===== config.mk =====
export PLATFORM = ihp-sg13g2
export DESIGN_NAME = register_file_sb
export DESIGN_NICKNAME = d
export VERILOG_FILES = /design/src/rtl/regfile_pkg.sv /design/src/rtl/regfile_scoreboard.sv /design/src/rtl/register_file_sb.sv
export SDC_FILE = /design/constraint.sdc
export NUM_CORES = 1
export LEC_CHECK = 0
export BUFFER_PORTS_ARGS = -buffer_cell sg13g2_buf_2
export CORE_ASPECT_RATIO = 0.5
export CORE_MARGIN = 25
export CORE_UTILIZATION = 50
export CTS_BUF_LIST = sg13g2_buf_8
export DETAILED_ROUTE_END_ITERATION = 12
export PLACE_DENSITY = 0.69
export SETUP_SLACK_MARGIN = 0.05
export SYNTH_ARGS = -nofsm -noshare
export SYNTH_HDL_FRONTEND = slang
export SYNTH_SLANG_ARGS = --single-unit

===== constraint.sdc =====
create_clock -name clk -period 6.3 [get_ports clk]
set_clock_uncertainty 0.05 [all_clocks]
set_input_delay 0 -clock clk [delete_from_list [all_inputs] [get_ports clk]]
set_output_delay 0 -clock clk [all_outputs]
set_load 0.02 [all_outputs]

===== src/rtl/regfile_pkg.sv =====
// regfile_pkg
//   Shared types and default sizes for the register file with busy scoreboard.
//   rf_state_t : bulk-clear sequencer states (RF_IDLE, RF_CLEAR)
//   RF_DATA_W  : default register width
//   RF_ADDR_W  : default address width (DEPTH = 2**RF_ADDR_W)
package regfile_pkg;

  localparam int RF_DATA_W = 16;
  localparam int RF_ADDR_W = 4;

  typedef enum logic {
    RF_IDLE  = 1'b0,
    RF_CLEAR = 1'b1
  } rf_state_t;

endpackage


===== src/rtl/regfile_scoreboard.sv =====
// regfile_scoreboard
//   One busy bit per register. A bit is set when an instruction that will
//   produce that register issues, and cleared when its result is written back.
// Ports
//   clk, rst            clock, asynchronous active-high reset (all bits 0)
//   set_en, set_idx     mark set_idx busy (issue)
//   clr_en, clr_idx     mark clr_idx not busy (writeback)
//   wipe_en, wipe_idx   clear one bit as part of the sequenced bulk clear
//   rd_idx_n/rd_busy_n  two combinational read taps (n = 1, 2)
module regfile_scoreboard
  import regfile_pkg::*;
#(
  parameter int ADDR_W = RF_ADDR_W
) (
  input  logic              clk,
  input  logic              rst,
  input  logic              set_en,
  input  logic [ADDR_W-1:0] set_idx,
  input  logic              clr_en,
  input  logic [ADDR_W-1:0] clr_idx,
  input  logic              wipe_en,
  input  logic [ADDR_W-1:0] wipe_idx,
  input  logic [ADDR_W-1:0] rd_idx_1,
  output logic              rd_busy_1,
  input  logic [ADDR_W-1:0] rd_idx_2,
  output logic              rd_busy_2
);

  localparam int DEPTH = 2 ** ADDR_W;

  logic [DEPTH-1:0] busy;

  // The set is written after the clear so that an issue and a writeback to
  // the same index on the same edge leave the bit set: the newer producer
  // is still outstanding.
  always_ff @(posedge clk or posedge rst) begin
    if (rst) begin
      busy <= '0;
    end else if (wipe_en) begin
      busy[wipe_idx] <= 1'b0;
    end else begin
      if (clr_en) busy[clr_idx] <= 1'b0;
      if (set_en) busy[set_idx] <= 1'b1;
    end
  end

  assign rd_busy_1 = busy[rd_idx_1];
  assign rd_busy_2 = busy[rd_idx_2];

endmodule


===== src/rtl/register_file_sb.sv =====
// register_file_sb
//   Parametrised register file with two combinational read ports, one
//   writeback port, an issue port feeding a busy scoreboard, and a sequenced
//   bulk clear that zeroes one register (and its busy bit) per cycle.
// Ports
//   clk, rst                 clock, asynchronous active-high reset
//   reg_write_en/dest/data   writeback strobe, index, data
//   reg_read_addr_n          read index, port n (n = 1, 2)
//   reg_read_data_n          read data, port n (combinational)
//   reg_read_busy_n          scoreboard bit of reg_read_addr_n (combinational)
//   issue_en, issue_dest     mark issue_dest busy
//   clr_req                  start the bulk clear
//   clr_busy                 high while the bulk clear runs
// Build option
//   REGFILE_BYPASS_EN : forward same-cycle writeback data to the read ports.
//
// state    | meaning
// RF_IDLE  | normal operation, writes and issues accepted
// RF_CLEAR | zeroing mem[clr_cnt]/busy[clr_cnt], writes/issues/clr_req ignored
module register_file_sb
  import regfile_pkg::*;
#(
  parameter int DATA_W   = RF_DATA_W,
  parameter int ADDR_W   = RF_ADDR_W,
  parameter int ZERO_REG = 1
) (
  input  logic              clk,
  input  logic              rst,
  input  logic              reg_write_en,
  input  logic [ADDR_W-1:0] reg_write_dest,
  input  logic [DATA_W-1:0] reg_write_data,
  input  logic [ADDR_W-1:0] reg_read_addr_1,
  output logic [DATA_W-1:0] reg_read_data_1,
  output logic              reg_read_busy_1,
  input  logic [ADDR_W-1:0] reg_read_addr_2,
  output logic [DATA_W-1:0] reg_read_data_2,
  output logic              reg_read_busy_2,
  input  logic              issue_en,
  input  logic [ADDR_W-1:0] issue_dest,
  input  logic              clr_req,
  output logic              clr_busy
);

  localparam int                DEPTH = 2 ** ADDR_W;
  localparam logic [ADDR_W-1:0] LAST  = ADDR_W'(DEPTH - 1);
  localparam logic              HAS_ZERO = (ZERO_REG != 0);

  rf_state_t         state, state_nxt;
  logic [ADDR_W-1:0] clr_cnt;
  logic [DATA_W-1:0] mem [DEPTH];
  logic              idle;
  logic              wr_ok, issue_ok;
  logic              sb_busy_1, sb_busy_2;

  assign idle     = (state == RF_IDLE);
  assign clr_busy = (state == RF_CLEAR);
  assign wr_ok    = idle && reg_write_en && !(HAS_ZERO && reg_write_dest == '0);
  assign issue_ok = idle && issue_en && !(HAS_ZERO && issue_dest == '0);

  always_comb begin
    state_nxt = state;
    case (state)
      RF_IDLE:  if (clr_req) state_nxt = RF_CLEAR;
      RF_CLEAR: if (clr_cnt == LAST) state_nxt = RF_IDLE;
      default:  state_nxt = RF_IDLE;
    endcase
  end

  // clr_cnt wraps from LAST back to 0 on the final clear edge.
  always_ff @(posedge clk or posedge rst) begin
    if (rst) begin
      state   <= RF_IDLE;
      clr_cnt <= '0;
    end else begin
      state <= state_nxt;
      if (state == RF_CLEAR) clr_cnt <= clr_cnt + 1'b1;
      else                   clr_cnt <= '0;
    end
  end

  always_ff @(posedge clk or posedge rst) begin
    if (rst) begin
      for (int i = 0; i < DEPTH; i++) mem[i] <= '0;
    end else if (state == RF_CLEAR) begin
      mem[clr_cnt] <= '0;
    end else if (wr_ok) begin
      mem[reg_write_dest] <= reg_write_data;
    end
  end

  regfile_scoreboard #(
    .ADDR_W(ADDR_W)
  ) u_scoreboard (
    .clk      (clk),
    .rst      (rst),
    .set_en   (issue_ok),
    .set_idx  (issue_dest),
    .clr_en   (wr_ok),
    .clr_idx  (reg_write_dest),
    .wipe_en  (clr_busy),
    .wipe_idx (clr_cnt),
    .rd_idx_1 (reg_read_addr_1),
    .rd_busy_1(sb_busy_1),
    .rd_idx_2 (reg_read_addr_2),
    .rd_busy_2(sb_busy_2)
  );

  always_comb begin
    reg_read_data_1 = mem[reg_read_addr_1];
    reg_read_busy_1 = sb_busy_1;
    reg_read_data_2 = mem[reg_read_addr_2];
    reg_read_busy_2 = sb_busy_2;
`ifdef REGFILE_BYPASS_EN
    // wr_ok already excludes CLEAR and the hardwired zero register.
    if (wr_ok && reg_read_addr_1 == reg_write_dest) begin
      reg_read_data_1 = reg_write_data;
      reg_read_busy_1 = issue_ok && (issue_dest == reg_write_dest);
    end
    if (wr_ok && reg_read_addr_2 == reg_write_dest) begin
      reg_read_data_2 = reg_write_data;
      reg_read_busy_2 = issue_ok && (issue_dest == reg_write_dest);
    end
`endif
    if (HAS_ZERO && reg_read_addr_1 == '0) begin
      reg_read_data_1 = '0;
      reg_read_busy_1 = 1'b0;
    end
    if (HAS_ZERO && reg_read_addr_2 == '0) begin
      reg_read_data_2 = '0;
      reg_read_busy_2 = 1'b0;
    end
  end

endmodule


==> impl_results.md, run 1 <==
* Share of cells above drive strength 1 at 8.23%
* Worst Path Max Fanout at 8
* Die height at 215 um
* Endpoints failing hold at 0
* Worst EP required at approximately 6300 ps
* Reg2Reg Depth at 8
* Max-Slew Margin vs Limit at roughly 71%
* RePlAce Congestion at 0.495
* Largest net degree at the start of global routing at 9
* Via Count at around 12000
* Total wire length at about 67 mm
* Power share of the combinational group at 17.1%
* Worst-path clk slew at approximately 30 ps
* Simple-gate share of the synthesized area at between 10 and 15%
* RSZ-0062 raised after global routing: false
* Post-Syn Nets at between 1000 and 1500
* Slew @ Worst Pin at just over 700 ps
* Register area share after synthesis at a little under half
* Setup WS pre-CTS at between 4000 and 5000 ps
* Final Setup Violations at 0
* Peak supply drop at about 2.5 mV
* First drt pass iteration count at 5
* Total power at 4.44 mW
* Syn Area/Cell at around 19 um^2
* Initial antenna violation count at 0
* Well Taps at 0
* Metal4 wire length at 3.87 mm
* Seq pwr share at about 60%
* Nets at approximately 1600
* R2R setup slack at roughly 4400 ps
* CTS H-Tree Depth at 3
* Detailed placement HPWL at just over 50 mm
* Worst skew pair latency at about 290 ps
* Final core occ at a little over half
* CTS tree: done
* # clock sinks at between 200 and 300
* Synthesis-to-finish area growth at 6.73%
* Root buf cell: buf_8
* Antenna diode count at 0
* Post-synthesis mux area share at between 10% and 20%
* Initial Util at approximately half
* Final ANT Viol Nets at 0
* Setup crit end kind: output pin
* Crit-path most repeated cell: buf_1
* Setup TNS at 0 ps
* Die Width at between 300 and 400 um
* Max Clock Freq at about 0.51 GHz
* Tcrit/Tclk final at between 30 and 40%
* Power Density at roughly 150 mW/mm^2
* CP Launch Type: input pin
* Setup ws final at around 4300 ps
* Hold-fix buffers at CTS at 26
* Cell Rows at 43
* Number of library cell types mapped by synthesis at 33
* Cells after Synth at about 1400
* Main flop type after synthesis: dfrbpq_1
* Post-synthesis cell area at around 0.027 mm^2
* CP max stage cell: buf_1
* DRC viols at 0
* Finished Cell Area at between 0.02 and 0.03 mm^2
* Status: complete, no violations
* Metal2 wire length at between 30 and 40 mm
* Critical Path AT at roughly 1900 ps
* Initial DRC count at about 1000
* Avg Vias per Cell at 7.67
* Post-synthesis xor/xnor area fraction at 0.0536%
* Largest family of logic cells by synthesized area: multiplexers
* Post-synthesis compound-gate area fraction at between 10% and 20%
* Dpl cells at approximately 1500
* Core ar. at roughly 0.053 mm^2
* Max-fanout violation count at 0
* Metal3 wirelength from detailed routing at between 30 and 40 mm
* Vias in the first global route at roughly 12000
* Max-cap violations at 0
* Number of synthesized register bits at 260
* Hold WS at 22.4 ps
* Static leakage at approximately 1700 nW
* Post_cts resized at 0
* Critical path's largest stage delay at approximately 340 ps
* Clk buf depth at 3
* Time the worst path needs with I/O delays and setup at 1970 ps
* Warnings, synthesis at 1
* Cell Count, Final, Fillers Out at between 1500 and 2000
* Switching Share at 22.3%
* DR WL/cell at 43.0 um
* Cell Int Power at approximately 3.4 mW
* First-pass GRT wire length at slightly below 100 mm
* Hold path depth at 4
* Setup Crit Path Kind: in2out
* # IOs at 72
* Port Buf Inserts at 71
* Net switching power at slightly below 1 mW
* Worst Hold Class: in2reg
* GRT Util Overall at 10.6%
* Post-CTS Setup Repair Bufs at 0
* CTS Buf Count at between 40 and 50
* Die ar. at just over 0.08 mm^2
* Slew Viols, Final at 0
* Clock group share of total power at a little under a quarter
* Area post-placement at between 0.02 and 0.03 mm^2
* Crit path cell chain: buf_2 -> buf_1 -> buf_1 -> buf_1 -> buf_1 -> mux4_1 -> nor2b_1 -> nor3_1 -> nand2b_1 -> buf_2
* Grt ovf at 0
-- power groups by stage --
stage          sequential (mW)  combinational (mW)  clock [mW]
2_1_floorplan             2.66               0.582           0
3_3_place_gp              2.67               0.728           0
3_5_place_dp              2.68               0.740           0
4_1_cts                   2.65               0.752        1.01
5_1_grt                   2.67               0.813        1.07
6_report                  2.66               0.758        1.02
-- kinds of logic after synthesis --
kind of cell    Yosys count
flops                   260
compound gates          324
buf+inv                 200
mux                     141
simple gates            466
xor+xnor                  1
-- flip-flops by register name (all words and copies together) (netlist names) --
register and cells:
u_scoreboard.busy 15, clr_busy 1, clr_cnt 4, mem 240
-- path summary, 6_finish.rpt --
kind                                                       end                  from
max in group asynchronous                 mem[197]$_DFFE_PP0P_                   rst
min in group asynchronous                 mem[187]$_DFFE_PP0P_                   rst
worst min-delay path                      mem[125]$_DFFE_PP0P_     reg_write_dest[1]
worst min register to register            clr_cnt[0]$_DFF_PP0_  clr_cnt[0]$_DFF_PP0_
worst max-delay path                       reg_read_data_1[13]    reg_read_addr_1[0]
worst max register to register  u_scoreboard.busy[1]$_DFF_PP0_    clr_busy$_DFF_PP0_
-- cells in the mapped netlist (2+ instances only) --
cell type / instances / area share, %
buf_2: 73 / 2.4
a21oi_1: 2 / 0.067
buf_1: 36 / 0.96
nor2b_2: 3 / 0.14
and2_1: 6 / 0.20
nand4_1: 2 / 0.080
o21ai_1: 42 / 1.4
nor2_1: 249 / 6.7
nor3_1: 32 / 1.1
dfrbpq_1: 260 / 47
nand2_1: 63 / 1.7
inv_1: 40 / 0.80
or3_1: 4 / 0.19
mux2_1: 38 / 2.5
a22oi_1: 26 / 1.0
nor2b_1: 30 / 1.0
nand3_1: 9 / 0.30
nand2b_1: 34 / 1.1
nor4_1: 16 / 0.64
a21o_1: 221 / 10
nand3b_1: 4 / 0.19
buf_8: 14 / 1.2
nand2_2: 2 / 0.080
buf_4: 36 / 1.9
mux4_1: 103 / 14
a221oi_1: 33 / 1.8
or2_1: 8 / 0.27
-- layout by cell type (no fill, tap or decap) --
cell type / instances
nor4_2: 1
nor3_1: 32
mux4_1: 103
dlygate4sd3_1: 26
nor2_2: 1
a221oi_1: 33
a22oi_1: 26
mux2_1: 38
inv_1: 40
nand4_1: 2
and3_1: 1
nand3_1: 9
xnor2_1: 1
nand2_2: 2
nor2b_2: 3
o21ai_1: 42
inv_2: 1
and4_1: 1
nand2b_1: 34
nor2_1: 249
buf_1: 188
inv_4: 1
dfrbpq_1: 260
nor2b_1: 30
a21oi_1: 2
or2_1: 8
and2_1: 6
buf_8: 49
a21o_1: 221
nand3b_1: 4
nor4_1: 16
buf_2: 71
nand2_1: 63
or3_1: 4
-- layout make-up --
cell class / count / area, um^2
fillers: 2807 / 24400
clock inverters: 1 / 10.9
inverters: 41 / 225
flip-flops and latches: 260 / 12700
repair buffers: 285 / 2430
clock buffers: 49 / 1160
multi-input cells: 932 / 12400
-- critical path, delay by kind of cell --
family	cells	cell delay (ps)
buf+inv	6	1400
simple gates	3	300
mux	1	240
-- per-layer routing --
metal   vias up  part of all wire [%]  global-route usage, %
Metal4        4                   5.7                  0.382
Metal1     5587                     -                      -
Metal5        -                 0.025                      0
Metal3      526                    45                   16.9
Metal2     5917                    50                   26.3
Power figures use the tool's default switching activity.
==> run 2, diff against run 1 <==
--- a/config.mk
+++ b/config.mk
@@ -11,7 +11,7 @@
 export CORE_UTILIZATION = 50
 export CTS_BUF_LIST = sg13g2_buf_8
 export DETAILED_ROUTE_END_ITERATION = 12
-export PLACE_DENSITY = 0.69
+export PLACE_DENSITY = 0.72
 export SETUP_SLACK_MARGIN = 0.05
 export SYNTH_ARGS = -nofsm -noshare
 export SYNTH_HDL_FRONTEND = slang
==> constraint.sdc (replaced) <==
create_clock -name clk -period 1.7 [get_ports clk]
set_clock_uncertainty 0.05 [all_clocks]
set_input_delay 0 -clock clk [delete_from_list [all_inputs] [get_ports clk]]
set_output_delay 0 -clock clk [all_outputs]
set_load 0.02 [all_outputs]
==> run 2 against run 1 <==
Against the previous run:
- clock power grew to 3.7 times the previous value
- sequential power increased to 3.7 times the previous value
- global-route usage up 0.31 points
- critical endpoint is now u_scoreboard.busy[12]$_DFF_PP0_
- highest routed layer unchanged
==> impl_results.md, run 2 (synthesis results as in run 1) <==
* Worst-path clk slew at 30 ps (about the same)
* Critical path's largest stage delay at 420 ps (+80 ps)
* CP Launch Type: flop
* Critical Path AT at 1690 ps (-230 ps)
* Grt ovf at 0 (unchanged)
* Well Taps at 0 (unchanged)
* CTS H-Tree Depth at 3 (unchanged)
* DRC viols at 0 (unchanged)
* Fillcell total at 2767 (-1.4%)
* Power share of the combinational group at 17.9% (+0.8 points)
* Setup Crit Path Kind: reg2reg
* Total wire length at 69.3 mm (+2.7%)
* Slew @ Worst Pin at 554 ps (-169 ps)
* First-pass GRT wire length at 102 mm (+3.5%)
* Largest regs: mem (240), u_scoreboard.busy (15), clr_cnt (4)
* Nets at 1646 (+2.9%)
* CTS tree: done
* Time the worst path needs with I/O delays and setup at 1570 ps
* Initial Util at 50.8% (unchanged)
* Static leakage at 1670 nW (-1.2%)
* DR WL/cell at 42.9 um (-0.27%)
* Initial DRC count at 1240 (+24%)
* Max-fanout violation count at 0 (unchanged)
* Antenna diode count at 0 (unchanged)
* Slew Viols, Final at 0 (unchanged)
* Setup crit end kind: flop
* Root buf cell: buf_8
* Die ar. at 0.0814 mm^2 (unchanged)
* GRT Util Overall at 10.9% (+0.31 points)
* Setup TNS at 0 ps (unchanged)
* Die Width at 379 um (unchanged)
* Final Setup Violations at 0 (unchanged)
* Max-cap violations at 0 (unchanged)
* Max Clock Freq at 0.636 GHz
* Initial antenna violation count at 0 (unchanged)
* RePlAce Congestion at 0.540 (+9.1%)
* Cell Rows at 43 (unchanged)
* Worst EP required at 1820 ps (-4430 ps)
* Peak supply drop at 21.9 mV (+770%)
* Largest net degree at the start of global routing at 9 (unchanged)
* Worst skew pair latency at 290 ps (about the same)
* Synthesis-to-finish area growth at 8.58%
* Cell Int Power at 12.8 mW (+270%)
* Share of cells above drive strength 1 at 11.1% (+2.9 points)
* Avg Vias per Cell at 7.57 (-1.3%)
* Seq pwr share at 59.4% (-0.5 points)
* Power Density at 563 mW/mm^2 (+270%)
* Status: complete, no violations
* Die height at 215 um (unchanged)
* Net switching power at 3.73 mW (+280%)
* Final ANT Viol Nets at 0 (unchanged)
* Vias in the first global route at 12600 (+5.6%)
* Clock group share of total power at 22.7% (-0.3 points)
* Flip-flop count of the largest register after layout at 240 (unchanged)
* Detailed placement HPWL at 54.1 mm (+5.7%)
* Commonest non-fill, non-tap cell in the layout: dfrbpq_1
* Largest Register: mem
* Worst Hold Class: in2reg
* CTS Buf Count at 42 (unchanged)
* Port Buf Inserts at 71 (unchanged)
* Endpoints failing hold at 0 (unchanged)
* Switching Share at 22.5% (+0.22 points)
* RSZ-0062 raised after global routing: false
* Crit path cell chain: buf_2 -> buf_1 -> nor2b_2 -> nand3_1 -> nor3_1 -> dlygate4sd3_1 -> a21o_1
* Via Count at 12200 (+1.6%)
* # clock sinks at 260 (unchanged)
* Core ar. at 0.0534 mm^2 (unchanged)
* CP max stage cell: dlygate4sd3_1
* Tcrit/Tclk final at about 92%
* # IOs at 72 (unchanged)
* First drt pass iteration count at 5 (unchanged)
* Max-Slew Margin vs Limit at 77.9% (+6.8 points)
* Worst Path Max Fanout at 7 (-1)
* Total power at 16.6 mW (+270%)
* Clk buf depth at 3 (unchanged)
* Most frequent cells in the layout: 260 x dfrbpq_1, 249 x nor2_1, 221 x a21o_1
==> run 2: cell count changes in the layout (fill, tap and decap cells not counted) <==
cell   delta
inv_1     -1
buf_8     +3
buf_1     -2
buf_4     +4
inv_4     +1
buf_2    +42
==> run 2: worst paths after layout <==
kind                                       from  slack [ps]                              end  cells past startpoint
max in group asynchronous                   rst         970             mem[230]$_DFFE_PP0P_                      5
setup / recovery             clr_busy$_DFF_PP0_         130  u_scoreboard.busy[12]$_DFF_PP0_                      7
min in group asynchronous                   rst          70             mem[153]$_DFFE_PP0P_                      3
hold reg to reg            clr_cnt[0]$_DFF_PP0_         270             clr_cnt[0]$_DFF_PP0_                      1
hold / removal                     reg_write_en          50             mem[158]$_DFFE_PP0P_                      4
setup reg to reg             clr_busy$_DFF_PP0_         130  u_scoreboard.busy[12]$_DFF_PP0_                      7
==> run 2: power by group through the flow <==
stage	sequential, mW	combinational, mW	clock, mW
final	9.84	2.97	3.76
after CTS	9.82	2.90	3.73
after global routing	9.88	3.14	3.95
after detailed placement	9.91	2.85	0
after floorplan	9.75	2.16	0
after global placement	9.86	2.79	0
==> run 2: metrics by stage <==
step	hold slack [ps]	setup WS, ps	utilization, %	cell area [um^2]	std cells
after detailed placement	129	182	52.1	27800	1535
after global placement	133	237	52.1	27800	1535
after CTS	21.8	136	55.1	29400	1611
after global routing	54.1	63.4	55.1	29400	1615
final	45.8	129	55.1	29400	1615
after floorplan	45.6	301	-	27100	1392
==> run 2: layout make-up <==
type | count | area [um^2] | share of cell area, %
Clock buffer | 49 | 1160 | 3.93
Clock inverter | 1 | 10.9 | 0.0370
Inverter | 41 | 230 | 0.783
Multi-Input combinational cell | 932 | 12400 | 42.0
Sequential cell | 260 | 12700 | 43.3
Timing Repair Buffer | 332 | 2930 | 9.95
==> run 2: routing by layer <==
metal	vias to the layer above	wire [um]	GRT usage (%)	part of all wire (%)
Metal2	6017	32900	25.3	47
Metal4	13	3510	0.609	5.1
Metal1	5688	-	-	-
Metal5	-	66	0	0.095
Metal3	512	32800	18.6	47
==> run 2: critical path, delay by kind of cell, from the launching register on <==
kind | cells | cell delay (ps)
DFF | 1 | 230
buffers and inverters | 3 | 700
AOI/OAI and AO/OA | 1 | 80
and+or+nand+nor | 3 | 380
==> run 2: repair_timing <==
action | 4_1_cts | 5_1_grt
setup buffers | 0 | 4
endpoints found under the hold margin | 57 | 0
endpoints found under the setup margin | 0 | 1
gates resized for setup | 0 | 1
hold buffers | 26 | 0
==> run 3, diff against run 2 <==
--- a/config.mk
+++ b/config.mk
@@ -12,6 +12,7 @@
 export CTS_BUF_LIST = sg13g2_buf_8
 export DETAILED_ROUTE_END_ITERATION = 12
 export PLACE_DENSITY = 0.72
+export REMOVE_ABC_BUFFERS = 1
 export SETUP_SLACK_MARGIN = 0.05
 export SYNTH_ARGS = -nofsm -noshare
 export SYNTH_HDL_FRONTEND = slang
==> constraint.sdc (replaced) <==
create_clock -name clk -period 1.26 [get_ports clk]
set_clock_uncertainty 0.05 [all_clocks]
set_input_delay 0 -clock clk [delete_from_list [all_inputs] [get_ports clk]]
set_output_delay 0 -clock clk [all_outputs]
set_load 0.02 [all_outputs]
==> run 3 against run 2 <==
Against the previous run:
- first-iteration DRC count down 16%
- worst hold slack better by 4.4 ps
- routed wire length up 2.6%
- via count up 4.1%
- final cell count up 3.8%
- critical endpoint is now reg_read_data_1[8]
- highest routed layer unchanged
==> impl_results.md, run 3 (synthesis results as in run 1) <==
* Share of cells above drive strength 1 at 21.9% (+11 points)
* Clock group share of total power at 22.1% (-0.6 points)
* Metal4 wire length at 4.71 mm (+34%)
* # IOs at 72 (unchanged)
* Cell Rows at 43 (unchanged)
* Cell Int Power at 17.9 mW (+39%)
* DRC viols at 0 (unchanged)
* Static leakage at 1610 nW (-3.5%)
* Flip-flop count of the largest register after layout at 240 (unchanged)
* CTS tree: done
* First drt pass iteration count at 5 (unchanged)
* Crit path cell chain: mux4_1 -> nor2_2 -> nor4_2 -> buf_2 -> buf_8
* Cell Count, Final, Fillers Out at 1677 (+3.8%)
* Initial antenna violation count at 0 (unchanged)
* Critical R2R Capture: mem[165]$_DFFE_PP0P_
* Max Used Layer: Metal5
* Commonest non-fill, non-tap cell in the layout: nor2_1
* Setup TNS at 0 ps (unchanged)
* Power share of the combinational group at 20.2% (+2.3 points)
* Reg2Reg Depth at 7 (unchanged)
* Avg Vias per Cell at 7.59 (+0.29%)
* Slew Viols, Final at 0 (unchanged)
* Initial DRC count at 1037 (-16%)
* Largest Register: mem
* Total wire length at 71.0 mm (+2.6%)
* Largest net degree at the start of global routing at 9 (unchanged)
* First-pass GRT wire length at 103 mm (+1.3%)
* Total power at 23.1 mW (+39%)
* Dpl cells at 1566 (+2.0%)
* Worst Setup EP: reg_read_data_1[8]
* Time the worst path needs with I/O delays and setup at about 1200 ps
* Max-fanout violation count at 0 (unchanged)
* Final ANT Viol Nets at 0 (unchanged)
* Setup crit end kind: output pin
* Worst skew pair latency at 290 ps (about the same)
* Antenna diode count at 0 (unchanged)
* Die ar. at 0.0814 mm^2 (unchanged)
* Worst-path clk slew at 30 ps (about the same)
* Grt ovf at 0 (unchanged)
* Critical path's largest stage delay at 220 ps (-200 ps)
* Tcrit/Tclk final at between 90% and 100%
* Max-cap violations at 0 (unchanged)
* Detailed placement HPWL at 54.4 mm (+0.52%)
* CP max stage cell: nor4_2
* Peak supply drop at 11.6 mV (-47%)
* Worst setup startpoint: mem[168]$_DFFE_PP0P_
* Max-Slew Margin vs Limit at 86.8% (+8.9 points)
* Die Width at 379 um (unchanged)
* Synthesis-to-finish area growth at 14.9%
* RSZ-0062 raised after global routing: true
* Metal2 wire length at 33.2 mm (+1.2%)
* Worst EP required at 1210 ps (-610 ps)
* Core ar. at 0.0534 mm^2 (unchanged)
* Die height at 215 um (unchanged)
* DR WL/cell at 42.4 um (-1.2%)
* Port Buf Inserts at 71 (unchanged)
* Well Taps at 0 (unchanged)
* CP Launch Type: flop
* Metal3 wirelength from detailed routing at 32.7 mm (-0.32%)
* Root buf cell: buf_8
* R2R setup slack at 40 ps (-90 ps)
* # clock sinks at 260 (unchanged)
* Final Setup Violations at 0 (unchanged)
* Critical Path AT at 1180 ps (-510 ps)
* Clk buf depth at 3 (unchanged)
* Net switching power at 5.22 mW (+40%)
* Power Density at 742 mW/mm^2 (+32%)
* Status: complete, no violations
* RePlAce Congestion at 0.520 (-3.8%)
* Slew @ Worst Pin at 330 ps (-224 ps)
* Most frequent cells in the layout: 248 x nor2_1, 221 x a21o_1, 220 x dfrbpq_1
* Vias in the first global route at 12700 (+1.1%)
* Setup Crit Path Kind: reg2out
* Seq pwr share at 57.7% (-1.7 points)
* Switching Share at 22.6% (+0.068 points)
* Worst Hold Class: in2reg
* Nets at 1708 (+3.8%)
* Reg2reg start: clr_busy$_DFF_PP0_
* Worst Path Max Fanout at 3 (-4)
* Largest regs: mem (240), u_scoreboard.busy (15), clr_cnt (4)
* CTS H-Tree Depth at 3 (unchanged)
* Initial Util at 50.8% (unchanged)
* CTS Buf Count at 42 (unchanged)
* Max Clock Freq at roughly 0.8 GHz
* Via Count at 12700 (+4.1%)
* GRT Util Overall at 11.0% (+0.10 points)
* Endpoints failing hold at 0 (unchanged)
==> run 3: cell types whose count changed in the layout (fill, tap and decap cells not counted), sizes merged <==
cell,change
buf,+64
dlygate4sd3,-2
==> run 3: how the worst min path moves through the flow <==
| stage | start | end | slack [ps] | cells after the start |
|---|---|---|---|---|
| after floorplan | reg_write_data[0] | mem[112]$_DFFE_PP0P_ | 50 | 2 |
| after global placement | reg_write_data[15] | mem[127]$_DFFE_PP0P_ | 130 | 3 |
| after detailed placement | reg_write_data[0] | mem[112]$_DFFE_PP0P_ | 130 | 3 |
| after CTS | reg_write_dest[1] | mem[215]$_DFFE_PP0P_ | 20 | 4 |
| after global routing | reg_write_dest[1] | mem[215]$_DFFE_PP0P_ | 40 | 4 |
| final | reg_write_dest[1] | mem[215]$_DFFE_PP0P_ | 50 | 4 |
==> run 3: power groups by stage <==
stage | Sequential [mW] | Combinational (mW) | Clock, mW
2_1_floorplan | 13.3 | 2.18 | 0
3_3_place_gp | 13.3 | 4.05 | 0
3_5_place_dp | 13.4 | 4.13 | 0
4_1_cts | 13.3 | 4.30 | 5.05
5_1_grt | 13.4 | 4.89 | 5.37
6_report | 13.3 | 4.66 | 5.11
==> run 3: cell type report <==
class                      instances  area [um^2]
clock buffer                      49         1160
clock inverter                     1         10.9
fill                            2614        22200
inverter                          41          229
multi-input combinational        932        12600
sequential                       260        12800
timing repair buffer             394         4320
==> run 3: what timing repair did <==
action                                 4_1_cts  5_1_grt
pin swaps                                    9       20
hold buffers                                24        0
setup endpoints to repair                  163      225
setup buffers                               18       19
gates resized for setup                     22      101
endpoints found under the hold margin       63        0
==> run 3: through the flow <==
step	utilization (%)	setup WS, ps	cell area (um^2)	hold WS [ps]
floorplan	-	-3390	25300	45.6
global placement	53.8	-69.1	28700	129
detailed placement	53.8	-120	28700	132
CTS	57.2	38.3	30500	19.2
global route	58.3	-3.19	31100	44.5
finish	58.3	29.0	31100	50.2
==> run 3: layer usage <==
metal	track usage, %	vias to the layer above
Metal2	25.7	6225
Metal1	-	5812
Metal5	0.105	-
Metal4	0.795	38
Metal3	18.4	661
==> run 3: worst max-delay path, delay by kind of cell, from the launching register on <==
family	cells	cell delay [ps]
buffers and inverters	2	230
flip-flops	1	210
multiplexers	1	190
AND/OR/NAND/NOR	2	270
